## src/rtl/rps_referee_if.sv

```systemverilog
// Referee bus: player inputs and control pulses in, judged round and scores out.
// The master side is the switch/key front end; the slave side is the referee.
interface rps_referee_if #(
    parameter int NUM_CHOICES = 3,
    parameter int IDX_W       = 4,
    parameter int SCORE_W     = 4
);
    logic                   choose;
    logic                   cont;
    logic                   reset_game;
    logic [NUM_CHOICES-1:0] p1_choice;
    logic [NUM_CHOICES-1:0] p2_choice;
    logic [IDX_W-1:0]       p1_idx;
    logic [IDX_W-1:0]       p2_idx;
    logic [1:0]             round_result;
    logic                   round_valid;
    logic [SCORE_W-1:0]     p1_score;
    logic [SCORE_W-1:0]     p2_score;
    logic                   match_over;
    logic [1:0]             match_winner;
    logic                   busy;

    modport master (
        output choose, cont, reset_game, p1_choice, p2_choice,
        input  p1_idx, p2_idx, round_result, round_valid,
               p1_score, p2_score, match_over, match_winner, busy
    );

    modport slave (
        input  choose, cont, reset_game, p1_choice, p2_choice,
        output p1_idx, p2_idx, round_result, round_valid,
               p1_score, p2_score, match_over, match_winner, busy
    );
endinterface

```

## src/rtl/rps_referee.sv

```systemverilog
// N-way cyclic rock-paper-scissors referee. Latches one-hot choices, judges
// by cyclic dominance, keeps saturating scores and flags the match winner.
module rps_referee #(
    parameter int NUM_CHOICES = 3,
    parameter int WIN_SCORE   = 3,
    parameter int SCORE_W     = 4,
    parameter int IDX_W       = 4
) (
    input  logic         clk,
    input  logic         resetn,
    rps_referee_if.slave bus
);
    localparam logic [SCORE_W-1:0] WIN  = SCORE_W'(WIN_SCORE);
    localparam logic [IDX_W:0]     NC   = (IDX_W + 1)'(NUM_CHOICES);
    localparam logic [IDX_W:0]     HALF = (IDX_W + 1)'((NUM_CHOICES - 1) / 2);

    typedef enum logic [2:0] {
        S_IDLE,
        S_DECODE,
        S_JUDGE,
        S_SHOW,
        S_OVER
    } state_t;

    state_t             state_q, state_d;
    logic [IDX_W-1:0]   p1_idx_q, p1_idx_d;
    logic [IDX_W-1:0]   p2_idx_q, p2_idx_d;
    logic [1:0]         result_q, result_d;
    logic               valid_q, valid_d;
    logic [SCORE_W-1:0] p1_score_q, p1_score_d;
    logic [SCORE_W-1:0] p2_score_q, p2_score_d;
    logic [1:0]         winner_q, winner_d;

    // One-hot to index; anything not exactly one-hot maps to choice 0.
    function automatic logic [IDX_W-1:0] decode(input logic [NUM_CHOICES-1:0] c);
        logic [IDX_W-1:0] idx;
        int               cnt;
        idx = '0;
        cnt = 0;
        for (int k = 0; k < NUM_CHOICES; k++) begin
            if (c[k]) begin
                idx = IDX_W'(k);
                cnt = cnt + 1;
            end
        end
        return (cnt == 1) ? idx : '0;
    endfunction

    // i beats j when the forward distance (j - i) mod N lies in 1..(N-1)/2.
    function automatic logic beats(input logic [IDX_W-1:0] i, input logic [IDX_W-1:0] j);
        logic [IDX_W:0] ie, je, d;
        ie = {1'b0, i};
        je = {1'b0, j};
        d  = (je >= ie) ? (je - ie) : (je + NC - ie);
        return (d != '0) && (d <= HALF);
    endfunction

    // Score increment that sticks at the winning score instead of wrapping.
    function automatic logic [SCORE_W-1:0] sat_inc(input logic [SCORE_W-1:0] s);
        return (s >= WIN) ? s : s + 1'b1;
    endfunction

    // State and datapath registers; async reset clears everything.
    always_ff @(posedge clk or negedge resetn) begin
        if (!resetn) begin
            state_q    <= S_IDLE;
            p1_idx_q   <= '0;
            p2_idx_q   <= '0;
            result_q   <= '0;
            valid_q    <= 1'b0;
            p1_score_q <= '0;
            p2_score_q <= '0;
            winner_q   <= '0;
        end else begin
            state_q    <= state_d;
            p1_idx_q   <= p1_idx_d;
            p2_idx_q   <= p2_idx_d;
            result_q   <= result_d;
            valid_q    <= valid_d;
            p1_score_q <= p1_score_d;
            p2_score_q <= p2_score_d;
            winner_q   <= winner_d;
        end
    end

    // Next-state and register updates; reset_game overrides every state.
    always_comb begin
        state_d    = state_q;
        p1_idx_d   = p1_idx_q;
        p2_idx_d   = p2_idx_q;
        result_d   = result_q;
        valid_d    = 1'b0;
        p1_score_d = p1_score_q;
        p2_score_d = p2_score_q;
        winner_d   = winner_q;
        if (bus.reset_game) begin
            state_d    = S_IDLE;
            result_d   = '0;
            p1_score_d = '0;
            p2_score_d = '0;
            winner_d   = '0;
        end else begin
            case (state_q)
                S_IDLE: begin
                    if (bus.choose) state_d = S_DECODE;
                end
                S_DECODE: begin
                    p1_idx_d = decode(bus.p1_choice);
                    p2_idx_d = decode(bus.p2_choice);
                    state_d  = S_JUDGE;
                end
                S_JUDGE: begin
                    valid_d = 1'b1;
                    state_d = S_SHOW;
                    if (p1_idx_q == p2_idx_q) begin
                        result_d = 2'b00;
                    end else if (beats(p1_idx_q, p2_idx_q)) begin
                        result_d   = 2'b01;
                        p1_score_d = sat_inc(p1_score_q);
                        if (p1_score_d == WIN) begin
                            state_d  = S_OVER;
                            winner_d = 2'b01;
                        end
                    end else begin
                        result_d   = 2'b10;
                        p2_score_d = sat_inc(p2_score_q);
                        if (p2_score_d == WIN) begin
                            state_d  = S_OVER;
                            winner_d = 2'b10;
                        end
                    end
                end
                S_SHOW: begin
                    if (bus.cont) state_d = S_IDLE;
                end
                S_OVER: begin
                    state_d = S_OVER;
                end
                default: state_d = S_IDLE;
            endcase
        end
    end

    assign bus.p1_idx       = p1_idx_q;
    assign bus.p2_idx       = p2_idx_q;
    assign bus.round_result = result_q;
    assign bus.round_valid  = valid_q;
    assign bus.p1_score     = p1_score_q;
    assign bus.p2_score     = p2_score_q;
    assign bus.match_winner = winner_q;
    assign bus.match_over   = (state_q == S_OVER);
    assign bus.busy         = (state_q != S_IDLE);
endmodule
```

## src/flat_wrapper.sv

```systemverilog
// flat-port wrapper written by rule: the top's interface ports become plain ports
module rps_referee_flat 
#(
    parameter int NUM_CHOICES = 3,
    parameter int WIN_SCORE   = 3,
    parameter int SCORE_W     = 4,
    parameter int IDX_W       = 4
)
  (clk, resetn, bus_choose, bus_cont, bus_reset_game, bus_p1_choice, bus_p2_choice, bus_p1_idx, bus_p2_idx, bus_round_result, bus_round_valid, bus_p1_score, bus_p2_score, bus_match_over, bus_match_winner, bus_busy);
  rps_referee_if #(.NUM_CHOICES(NUM_CHOICES), .IDX_W(IDX_W), .SCORE_W(SCORE_W)) bus_i ();
  input  logic clk;
  input  logic resetn;
  input wire logic [$bits(bus_i.choose)-1:0] bus_choose;
  input wire logic [$bits(bus_i.cont)-1:0] bus_cont;
  input wire logic [$bits(bus_i.reset_game)-1:0] bus_reset_game;
  input wire logic [$bits(bus_i.p1_choice)-1:0] bus_p1_choice;
  input wire logic [$bits(bus_i.p2_choice)-1:0] bus_p2_choice;
  output wire logic [$bits(bus_i.p1_idx)-1:0] bus_p1_idx;
  output wire logic [$bits(bus_i.p2_idx)-1:0] bus_p2_idx;
  output wire logic [$bits(bus_i.round_result)-1:0] bus_round_result;
  output wire logic [$bits(bus_i.round_valid)-1:0] bus_round_valid;
  output wire logic [$bits(bus_i.p1_score)-1:0] bus_p1_score;
  output wire logic [$bits(bus_i.p2_score)-1:0] bus_p2_score;
  output wire logic [$bits(bus_i.match_over)-1:0] bus_match_over;
  output wire logic [$bits(bus_i.match_winner)-1:0] bus_match_winner;
  output wire logic [$bits(bus_i.busy)-1:0] bus_busy;
  assign bus_i.choose = bus_choose;
  assign bus_i.cont = bus_cont;
  assign bus_i.reset_game = bus_reset_game;
  assign bus_i.p1_choice = bus_p1_choice;
  assign bus_i.p2_choice = bus_p2_choice;
  assign bus_p1_idx = bus_i.p1_idx;
  assign bus_p2_idx = bus_i.p2_idx;
  assign bus_round_result = bus_i.round_result;
  assign bus_round_valid = bus_i.round_valid;
  assign bus_p1_score = bus_i.p1_score;
  assign bus_p2_score = bus_i.p2_score;
  assign bus_match_over = bus_i.match_over;
  assign bus_match_winner = bus_i.match_winner;
  assign bus_busy = bus_i.busy;
  rps_referee #(.NUM_CHOICES(NUM_CHOICES), .WIN_SCORE(WIN_SCORE), .SCORE_W(SCORE_W), .IDX_W(IDX_W)) u_core (.clk(clk), .resetn(resetn), .bus(bus_i));
endmodule
```

## config.mk

```make
export PLATFORM = ihp-sg13g2
export DESIGN_NAME = rps_referee_flat
export DESIGN_NICKNAME = d
export VERILOG_FILES = /design/src/rtl/rps_referee_if.sv /design/src/rtl/rps_referee.sv /design/src/flat_wrapper.sv
export SDC_FILE = /design/constraint.sdc
export NUM_CORES = 1
export LEC_CHECK = 0
export BUFFER_PORTS_ARGS = -buffer_cell sg13g2_buf_2
export CAP_MARGIN = 15
export CORE_AREA = 18 18 82 85
export CTS_BUF_LIST = sg13g2_buf_16
export DETAILED_ROUTE_END_ITERATION = 10
export DIE_AREA = 0 0 100 103
export PLACE_DENSITY = 0.83
export SYNTH_ARGS = -nofsm -noshare
export SYNTH_HDL_FRONTEND = slang
export SYNTH_SLANG_ARGS = --single-unit
```

## constraint.sdc

```tcl
create_clock -name clk -period 1.2 [get_ports clk]
set_input_delay 0.3 -clock clk [delete_from_list [all_inputs] [get_ports clk]]
set_output_delay 0.3 -clock clk [all_outputs]
set_load 0.05 [all_outputs]
```

; ---- Yosys cells after proc, flatten, opt, wreduce, memory -nomap -nowiden
; Index checks and enable logic that the tools add are counted.
[totals]
in_bits = 11
output_inout_bits = 23
ff_bits = 24
elab_cells = 103
[op_classes]
n_addsub = 9
bitwise = 1
magnitude_cmp = 4
n_reduce_logical = 12
n_eq_ne = 14
muxes = 55
[ops]
columns = cell, n
row1 = $mux 32, 16
row2 = $add 32x2->32 const B, 4
row3 = $eq 32x2->1 const B, 2
row4 = $mux 4, 10
row5 = $mux 2, 14
row6 = $mux 3, 7
row7 = $pmux 3 s5, 1
row8 = $ne 3x3->1 const B, 3
row9 = $add 4x1->4 const B, 2
row10 = $eq 4x2->1 const B, 2
row11 = $ge 4x2->1 const B, 2
row12 = $eq 3x2->1 const B, 2
row13 = $mux 1, 6
row14 = $reduce_and 3->1, 2
row15 = $reduce_bool 3->1, 2
row16 = $add 4x2->5 const B, 1
row17 = $le 5x1->1 const B, 1
row18 = $mux 5, 1
row19 = $reduce_bool 5->1, 1
row20 = $sub 4x4->5, 1
row21 = $sub 5x4->5, 1
row22 = $eq 4x4->1, 1
row23 = $ge 4x4->1, 1
row24 = $ne 2x2->1 const B, 2
row25 = other kinds (8), 10

; ---- Depth between registers and ports, before layout
; Gate-level depths: netlist of the first run.
[logic_depth]
ltp_word = 13
depth_mapped = 5
mapped_depth_nobuf = 5

; ---- Least setup slack after synthesis of the first run
; OpenSTA, ideal clock, no wires.
[synth_path]
kind = flip-flop to flip-flop
startpoint = register u_core.p1_idx_q[1], in the netlist u_core.bus.p1_idx[1]
endpoint = register u_core.state_q[2]
t_arrival_ns = 1.114
path_buffers = 0
setup_ns = 0.117
setup_slack_ns = -0.031
path_stages_with_launch = 6
required_ns = 1.083
synth_period_minus_slack_ns = 1.231
path_cell_list = dfrbpq_1 nand2b_2 mux2_1 a221oi_1 a21o_2 a21o_1
[synth_via]
elab_chain_len = 8
word_cells_on_any_way = 12
cone_classes = add/sub (2) / order compare (2) / eq/ne (1) / mux (5) / reduce/logical (2)
[synth_lines]
columns = item, line
row1 = from (decl), rps_referee.sv:26  ; logic [IDX_W-1:0] p1_idx_q, p1_idx_d;
row2 = from (signal assigned), rps_referee.sv:76  ; p1_idx_q <= p1_idx_d;
row3 = "$sub 5x4->5, or another cell as far along", rps_referee.sv:54  ; d = (je >= ie) ? (je - ie) : (je + NC - ie);
row4 = $mux 5, rps_referee.sv:54
row5 = $le 5x1->1 / $reduce_bool 5->1 (equally long branches), rps_referee.sv:55  ; return (d != '0) && (d <= HALF);
row6 = $logic_and 1x1->1, rps_referee.sv:55
row7 = $mux 3, rps_referee.sv:117  ; end else if (beats(p1_idx_q, p2_idx_q)) begin
row8 = $mux 3 (*), rps_referee.sv:115  ; if (p1_idx_q == p2_idx_q) begin
row9 = $pmux 3 s5 (*), rps_referee.sv:103  ; case (state_q)
row10 = $mux 3 (*), rps_referee.sv:96  ; if (bus.reset_game) begin
row11 = to (signal assigned), rps_referee.sv:75  ; state_q <= state_d;
row12 = to (decl), rps_referee.sv:25  ; state_t state_q, state_d;
; Mark *: on every way between the ends. The rest lies on a longest branch, timed or not.
; A chain may end at the register's enable or synchronous reset.

; ---- Final worst setup path of the first run
[layout_path]
startpoint = register u_core.p1_idx_q[1], in the netlist u_core.bus.p1_idx[1]
endpoint = register u_core.p1_score_q[1], in the netlist u_core.bus.p1_score[1]
[layout_via]
elab_chain_len = 6
word_cells_on_any_way = 11
cone_classes = add/sub (2) / order compare (2) / eq/ne (2) / mux (1) / reduce/logical (4)
[layout_lines]
columns = item, line
row1 = "$sub 5x4->5, or another cell as far along", rps_referee.sv:54
row2 = $mux 5, rps_referee.sv:54
row3 = $le 5x1->1 / $reduce_bool 5->1 (equally long branches), rps_referee.sv:55
row4 = $logic_and 1x1->1, rps_referee.sv:55
row5 = $reduce_bool 2->1 (no line), --
row6 = $reduce_and 3->1 (no line) (*), --
row7 = to (signal assigned), rps_referee.sv:80  ; p1_score_q <= p1_score_d;
row8 = to (decl), rps_referee.sv:30  ; logic [SCORE_W-1:0] p1_score_q, p1_score_d;
; Marked as above.

==> results by group, run 1 <==
Power and ir drop
  – Leak Pwr: 118 nW
  – Combinational cell fraction of total power: 19.4%
  – P_int: 1.79 mW
  – P_sw: 0.522 mW
  – Flop pwr share: 45.1%
  – Power per Cell Area: 948 nW/um^2
  – Sw Ratio: 22.6%
  – VDD IR max: 5.66 mV
  – Clock power frac: 35.5%

Clocking
  – Clock Tree Buf Depth: 2
  – CTS tree: built
  – Hold Buf Count CTS: 0
  – Clock root buffer: buf_16
  – Worst-Skew Late Latency: 130 ps
  – # H-tree levels: 2
  – CTS Sinks: 20
  – Clock-pin transition on the worst setup and hold timing paths: 20 ps
  – TritonCTS Buffers: 5

Cells and area
  – Share of cells above drive strength 1: 27.4%
  – Reg area: 983 um^2
  – # diodes: 0
  – Multi-input gate area: 800 um^2
  – # nets final: 167
  – Final Instance Area: 2440 um^2
  – Fin cells: 157
  – Fill count: 217
  – Synthesis-to-layout area growth: 29.3%

STA
  – Max Slew Vio Count: 0
  – Worst Max-Slew Pin Slew: 241 ps
  – Final clock skew: 1.25 ps
  – Final period util: 96.1%
  – Fin. Hold Viols: 0
  – Achievable Freq: 867 MHz
  – Final-report setup violation count: 0
  – Slew headroom: 90.4%
  – Crit path time final: 1150 ps
  – Max-fanout violation count: 0

Global routing
  – Vias in the first global route: 963
  – Pin count of the biggest net entering global routing: 9
  – Total Routing Usage GR: 5.48%
  – Total grt overflow: 0
  – First-pass GRT wire length: 6090 um
  – Initial antenna violation count: 0

Die
  – Initial core utilization: 46.3%
  – Tap cells: 0
  – Die area: 10300 um^2
  – Die Y: 103 um
  – Chip width: 100 um
  – FP Rows: 17
  – Core area: 4070 um^2
  – # IOs: 34

Worst setup path
  – WP data arrival: 1160 ps
  – WP data required: 1200 ps
  – CP max-delay cell: a221oi_1
  – Crit path kind: reg -> reg
  – Bufs and invs on worst path: 1
  – Crit path cell chain: nand2b_2 -> mux2_1 -> a221oi_1 -> buf_1 -> nand3_1 -> a21oi_1
  – Crit path largest cell delay: 240 ps
  – CP Capture Type: flop
  – CP startpoint kind: flop
  – Crit-path max FO: 7
  – Top Family by Delay on Critical Path: compound AO/OA/AOI/OAI gates

Placement
  – DP HPWL: 3050 um
  – Routability congestion estimate: 0.514
  – Placed insts: 148
  – IO buf count: 29
  – Cell area after placement: 2180 um^2

Synth
  – Top cells by count, synth: 20 x dfrbpq_1, 10 x inv_1, 10 x nor2b_1
  – Synth Cell Area: 1890 um^2
  – Ranking of synthesized cells by area: dfrbpq_1 52%, nor2b_1 4.8%, a21o_1 4.0%
  – Synth warn: 1
  – Top-area cell type share of the netlist area: 51.9%
  – Dominant cell type by area after synthesis: dfrbpq_1
  – Gate Count Post-Synth: 115
  – Synthesized area per cell: 16.4 um^2
  – Top-count cell post-synth: dfrbpq_1
  – #FFs+latches synth: 20
  – Predominant post-synthesis flop cell: dfrbpq_1
  – Synth unique cells: 28
  – Sequential-to-total area share from yosys stat: 51.9%

Job
  – Number of max-cap violations: 0

Detailed routing
  – Avg WL per Cell: 23.6 um
  – Metal2 wire length: 2030 um
  – Drt via density: 5.97
  – Antenna-violating nets left: 0
  – Detailed Routing Iterations Pass 1: 4
  – Initial drt markers: 86
  – DRC Markers: 0
  – Routed WL: 3710 um
  – DR WL Metal4: 168 um
  – Via count: 938
  – DR WL Metal3: 1520 um

Status
  – Status: finished, final reports clean

Worst hold path
  – Hold WC Path Type: reg -> reg
[cells in the final DEF (no fill, tap or decap), drive strengths merged]
cell type,n
buf,42
dfrbpq,20
inv,14
nor2b,10
nor2,8
nand2,7
a21oi,7
a21o,7
nand2b,6
nor4,5
mux2,5
nand3,4
tielo,4
and2,3
o21ai,3
nor3,2
or2,2
a221oi,2
a22oi,1
nand3b,1
and3,1
xor2,1
and4,1
nand4,1
[registers in the layout (all words and copies together), names as in the netlist]
| register | flops |
|---|---|
| u_core.bus.p2_idx | 2 |
| u_core.bus.p2_score | 4 |
| u_core.bus.match_winner | 2 |
| u_core.bus.p1_score | 4 |
| u_core.bus.p1_idx | 2 |
| u_core.bus.round_result | 2 |
| u_core.bus.round_valid | 1 |
| u_core.state_q | 3 |
[cells by family after synthesis]
| group | Yosys count | synth area share, % |
|---|---|---|
| AO/OA/AOI/OAI | 20 | 11.7 |
| XOR/XNOR | 1 | 0.769 |
| buffers and inverters | 17 | 5.58 |
| flip-flops | 20 | 51.9 |
| multiplexers | 5 | 5.00 |
| other | 1 | 0.385 |
| AND/OR/NAND/NOR | 51 | 24.6 |
[layout make-up]
type	count	area share, %
inverters	11	2.53
flip-flops and latches	20	40.3
multi-input cells	77	32.8
tie cells	4	1.19
clock buffers	5	9.29
repair buffers	37	13.2
clock inverters	3	0.669
[per-stage QoR]
stage               power, mW  util (%)  setup slack, ps  hold WS [ps]  setup TNS [ps]
global route             2.40      59.9            -20.1           301           -55.0
detailed placement       1.49      53.7             12.6           278               0
global placement         1.47      53.7             62.7           274               0
floorplan                1.36         -             8.75           308               0
CTS                      2.31      59.6             1.43           285               0
finish                   2.31      59.9             46.9           282               0
[routing by layer]
layer   share of wire, %  track usage, %  up-vias
Metal1                 -               -      480
Metal2                55            14.6      422
Metal3                41            7.85       36
Metal4               4.5           0.138        0
Metal5                 0               0        -
[power by group through the flow]
stage / Sequential [mW] / Clock [mW] / Combinational (mW)
2_1_floorplan: 1.12 / 0 / 0.239
3_3_place_gp: 1.05 / 0 / 0.421
3_5_place_dp: 1.05 / 0 / 0.437
4_1_cts: 1.04 / 0.829 / 0.439
5_1_grt: 1.05 / 0.861 / 0.483
6_report: 1.04 / 0.822 / 0.449
[worst paths after layout]
check	from	to	slack (ps)	depth (start not counted)
max in group asynchronous	resetn	u_core.state_q[1]	540	2
max reg2reg	u_core.bus.p1_idx[1]	u_core.bus.p1_score[1]	50	6
min reg2reg	u_core.bus.p1_score[3]	u_core.bus.p1_score[3]	280	1
max	u_core.bus.p1_idx[1]	u_core.bus.p1_score[1]	50	6
min	u_core.bus.p1_score[3]	u_core.bus.p1_score[3]	280	1
min in group asynchronous	resetn	u_core.bus.round_result[0]	400	1
[timing repair]
action / in CTS / in global routing
setup endpoints to repair: 0 / 4
setup buffers: 0 / 1
gates resized for setup: 0 / 1
(Power assumes the default switching activity.)
==> inputs of run 2 (changes only) <==
--- a/config.mk
+++ b/config.mk
@@ -11,6 +11,7 @@
 export CTS_BUF_LIST = sg13g2_buf_16
 export DETAILED_ROUTE_END_ITERATION = 10
 export DIE_AREA = 0 0 100 103
+export MAX_ROUTING_LAYER = Metal4
 export PLACE_DENSITY = 0.83
 export SYNTH_ARGS = -nofsm -noshare
 export SYNTH_HDL_FRONTEND = slang
==> run 2 against run 1 <==
Die area did not move; cell area rose by 1.2%; clock power barely moved; global-route usage rose by 2.1 points; critical path depth did not move; critical endpoint is now u_core.bus.p1_score[0]; largest cell class unchanged; power rose by 0.70%; register-to-register slack got worse by 20 ps; highest routed layer unchanged; setup slack got worse by 20 ps.
==> results by group, run 2 (same netlist as run 1, synthesis figures left out) <==
STA
  – Final period util: 97.8% (was 96.1%)
  – Achievable Freq: 852 MHz (was 867 MHz)
  – Slew headroom: 89.9% (was 90.4%)
  – Max Slew Vio Count: 0 (unchanged)
  – Worst hold slack: 284 ps (was 282 ps)
  – Crit path time final: 1170 ps (was 1150 ps)
  – Final clock skew: 1.04 ps (was 1.25 ps)
  – Worst Max-Slew Pin Slew: 252 ps (was 241 ps)
  – Worst setup margin: 26.9 ps (was 46.9 ps)
  – Fin. Hold Viols: 0 (unchanged)
  – Setup TNS: 0 ps (unchanged)
  – Final-report setup violation count: 0 (unchanged)
  – Max-fanout violation count: 0 (unchanged)

Power and ir drop
  – Power per Cell Area: 943 nW/um^2 (was 948 nW/um^2)
  – VDD IR max: 5.76 mV (was 5.66 mV)
  – Leak Pwr: 115 nW (was 118 nW)

Worst setup path
  – CP max-delay cell: a221oi_1 (unchanged)
  – WP data arrival: 1190 ps (was 1160 ps)
  – WP data required: 1210 ps (was 1200 ps)
  – Crit path cell chain: nand2b_2 -> mux2_1 -> a221oi_1 -> buf_1 -> and4_1 -> nor3_1 (was nand2b_2 -> mux2_1 -> a221oi_1 -> buf_1 -> nand3_1 -> a21oi_1)
  – Crit-path max FO: 7 (unchanged)
  – CP startpoint kind: flop (unchanged)
  – Reg2Reg Launch Point: u_core.bus.p1_idx[1] (unchanged)
  – Reg2reg path depth: 6 (unchanged)
  – Crit path kind: reg -> reg (unchanged)
  – R2r endpoint: u_core.bus.p1_score[0] (was u_core.bus.p1_score[1])
  – CP Capture Type: flop (unchanged)
  – Reg2Reg Setup Slack: 30 ps (was 50 ps)
  – Crit path largest cell delay: 250 ps (was 240 ps)
  – Top Family by Delay on Critical Path: simple AND/OR/NAND/NOR gates (was compound AO/OA/AOI/OAI gates)
  – Bufs and invs on worst path: 1 (unchanged)

Die
  – Die area: 10300 um^2 (unchanged)
  – # IOs: 34 (unchanged)
  – Chip width: 100 um (unchanged)
  – Die Y: 103 um (unchanged)
  – FP Rows: 17 (unchanged)
  – Core area: 4070 um^2 (unchanged)
  – Tap cells: 0 (unchanged)
  – Initial core utilization: 46.3% (unchanged)

Detailed routing
  – Drt via density: 5.89 (was 5.97)
  – Metal2 wire length: 2170 um (was 2030 um)
  – Antenna-violating nets left: 0 (unchanged)
  – Initial drt markers: 82 (was 86)
  – Avg WL per Cell: 23.7 um (was 23.6 um)
  – Routed WL: 3810 um (was 3710 um)
  – DRC Markers: 0 (unchanged)
  – DR WL Metal3: 1520 um (about the same)
  – DR WL Metal4: 121 um (was 168 um)
  – Via count: 949 (was 938)
  – Detailed Routing Iterations Pass 1: 4 (unchanged)

Placement
  – IO buf count: 29 (unchanged)
  – Routability congestion estimate: 0.645 (was 0.514)
  – Cell area after placement: 2180 um^2 (unchanged)
  – Post-Place Worst Slack: 12.6 ps (unchanged)
  – DP HPWL: 3050 um (unchanged)

Clocking
  – CTS Sinks: 20 (unchanged)
  – # H-tree levels: 2 (unchanged)
  – CTS tree: built (unchanged)
  – Worst-Skew Late Latency: 130 ps (about the same)
  – Clock Tree Buf Depth: 2 (unchanged)
  – Clock root buffer: buf_16 (unchanged)
  – Hold Buf Count CTS: 0 (unchanged)
  – TritonCTS Buffers: 5 (unchanged)
  – Clock-pin transition on the worst setup and hold timing paths: 20 ps (about the same)

Global routing
  – Vias in the first global route: 965 (was 963)
  – Initial antenna violation count: 0 (unchanged)
  – Total grt overflow: 0 (unchanged)
  – Pin count of the biggest net entering global routing: 9 (unchanged)
  – First-pass GRT wire length: 6140 um (was 6090 um)
  – Total Routing Usage GR: 7.62% (was 5.48%)

Cells and area
  – Most frequent cells in the layout: 30 x buf_2, 18 x dfrbpq_1, 13 x inv_1 (unchanged)
  – Final Instance Area: 2470 um^2 (was 2440 um^2)
  – Commonest non-fill, non-tap cell in the layout: buf_2 (unchanged)
  – # diodes: 0 (unchanged)
  – Synthesis-to-layout area growth: 30.9% (was 29.3%)
  – Fill count: 218 (was 217)
  – # nets final: 171 (was 167)
  – Share of cells above drive strength 1: 26.7% (was 27.4%)

Status
  – Status: finished, final reports clean (unchanged)

Worst hold path
  – Hold WC Path Type: reg -> reg (unchanged)
  – Hold path start: u_core.bus.p1_score[3] (unchanged)
  – Hold Path End: u_core.bus.p1_score[3] (unchanged)
  – Hold path cells: 1 (unchanged)

Job
  – Number of max-cap violations: 0 (unchanged)
-- run 2: timing repair --
action,CTS,global route
endpoints found under the setup margin,0,5
setup buffers,0,5
resized for setup,0,1
-- run 2: how the worst max path moves through the flow --
stage	start	to	slack (ps)	depth (start not counted)
floorplan	u_core.bus.p1_idx[0]	u_core.state_q[2]	9	5
global placement	u_core.bus.p1_idx[1]	u_core.bus.match_winner[0]	60	5
detailed placement	u_core.bus.p1_idx[1]	u_core.bus.match_winner[0]	10	5
CTS	u_core.bus.p1_idx[1]	u_core.bus.match_winner[0]	1	5
global route	u_core.bus.p1_idx[1]	u_core.bus.p1_score[0]	-20	6
finish	u_core.bus.p1_idx[1]	u_core.bus.p1_score[0]	30	6
-- run 2: metal layers --
metal | up-vias | GRT usage [%] | share of wire [%]
Metal5 | - | - | 0
Metal4 | 0 | 0.138 | 3.2
Metal3 | 31 | 7.73 | 40
Metal2 | 425 | 15.0 | 57
Metal1 | 493 | - | -
-- run 2: cell type report --
class                   count  area [um^2]  area share (%)
repair buffers             41          352            14.3
multi-input cells          77          800            32.4
inverters                  11         61.7            2.50
clock buffers               5          227            9.18
flip-flops and latches     20          983            39.8
tie cells                   4         29.0            1.18
clock inverters             3         16.3           0.661
-- run 2: report_power, final --
part | total [mW] | internal (mW) | switching (mW)
clock network | 0.821 | 0.613 | 0.208
registers | 1.04 | 0.995 | 0.0450
logic | 0.468 | 0.192 | 0.276
-- run 2: through the flow --
stage               power (mW)  util [%]  instances
floorplan                 1.36         -        118
global placement          1.47      53.7        148
detailed placement        1.49      53.7        148
CTS                       2.31      59.6        156
global route              2.41      60.7        161
finish                    2.33      60.7        161
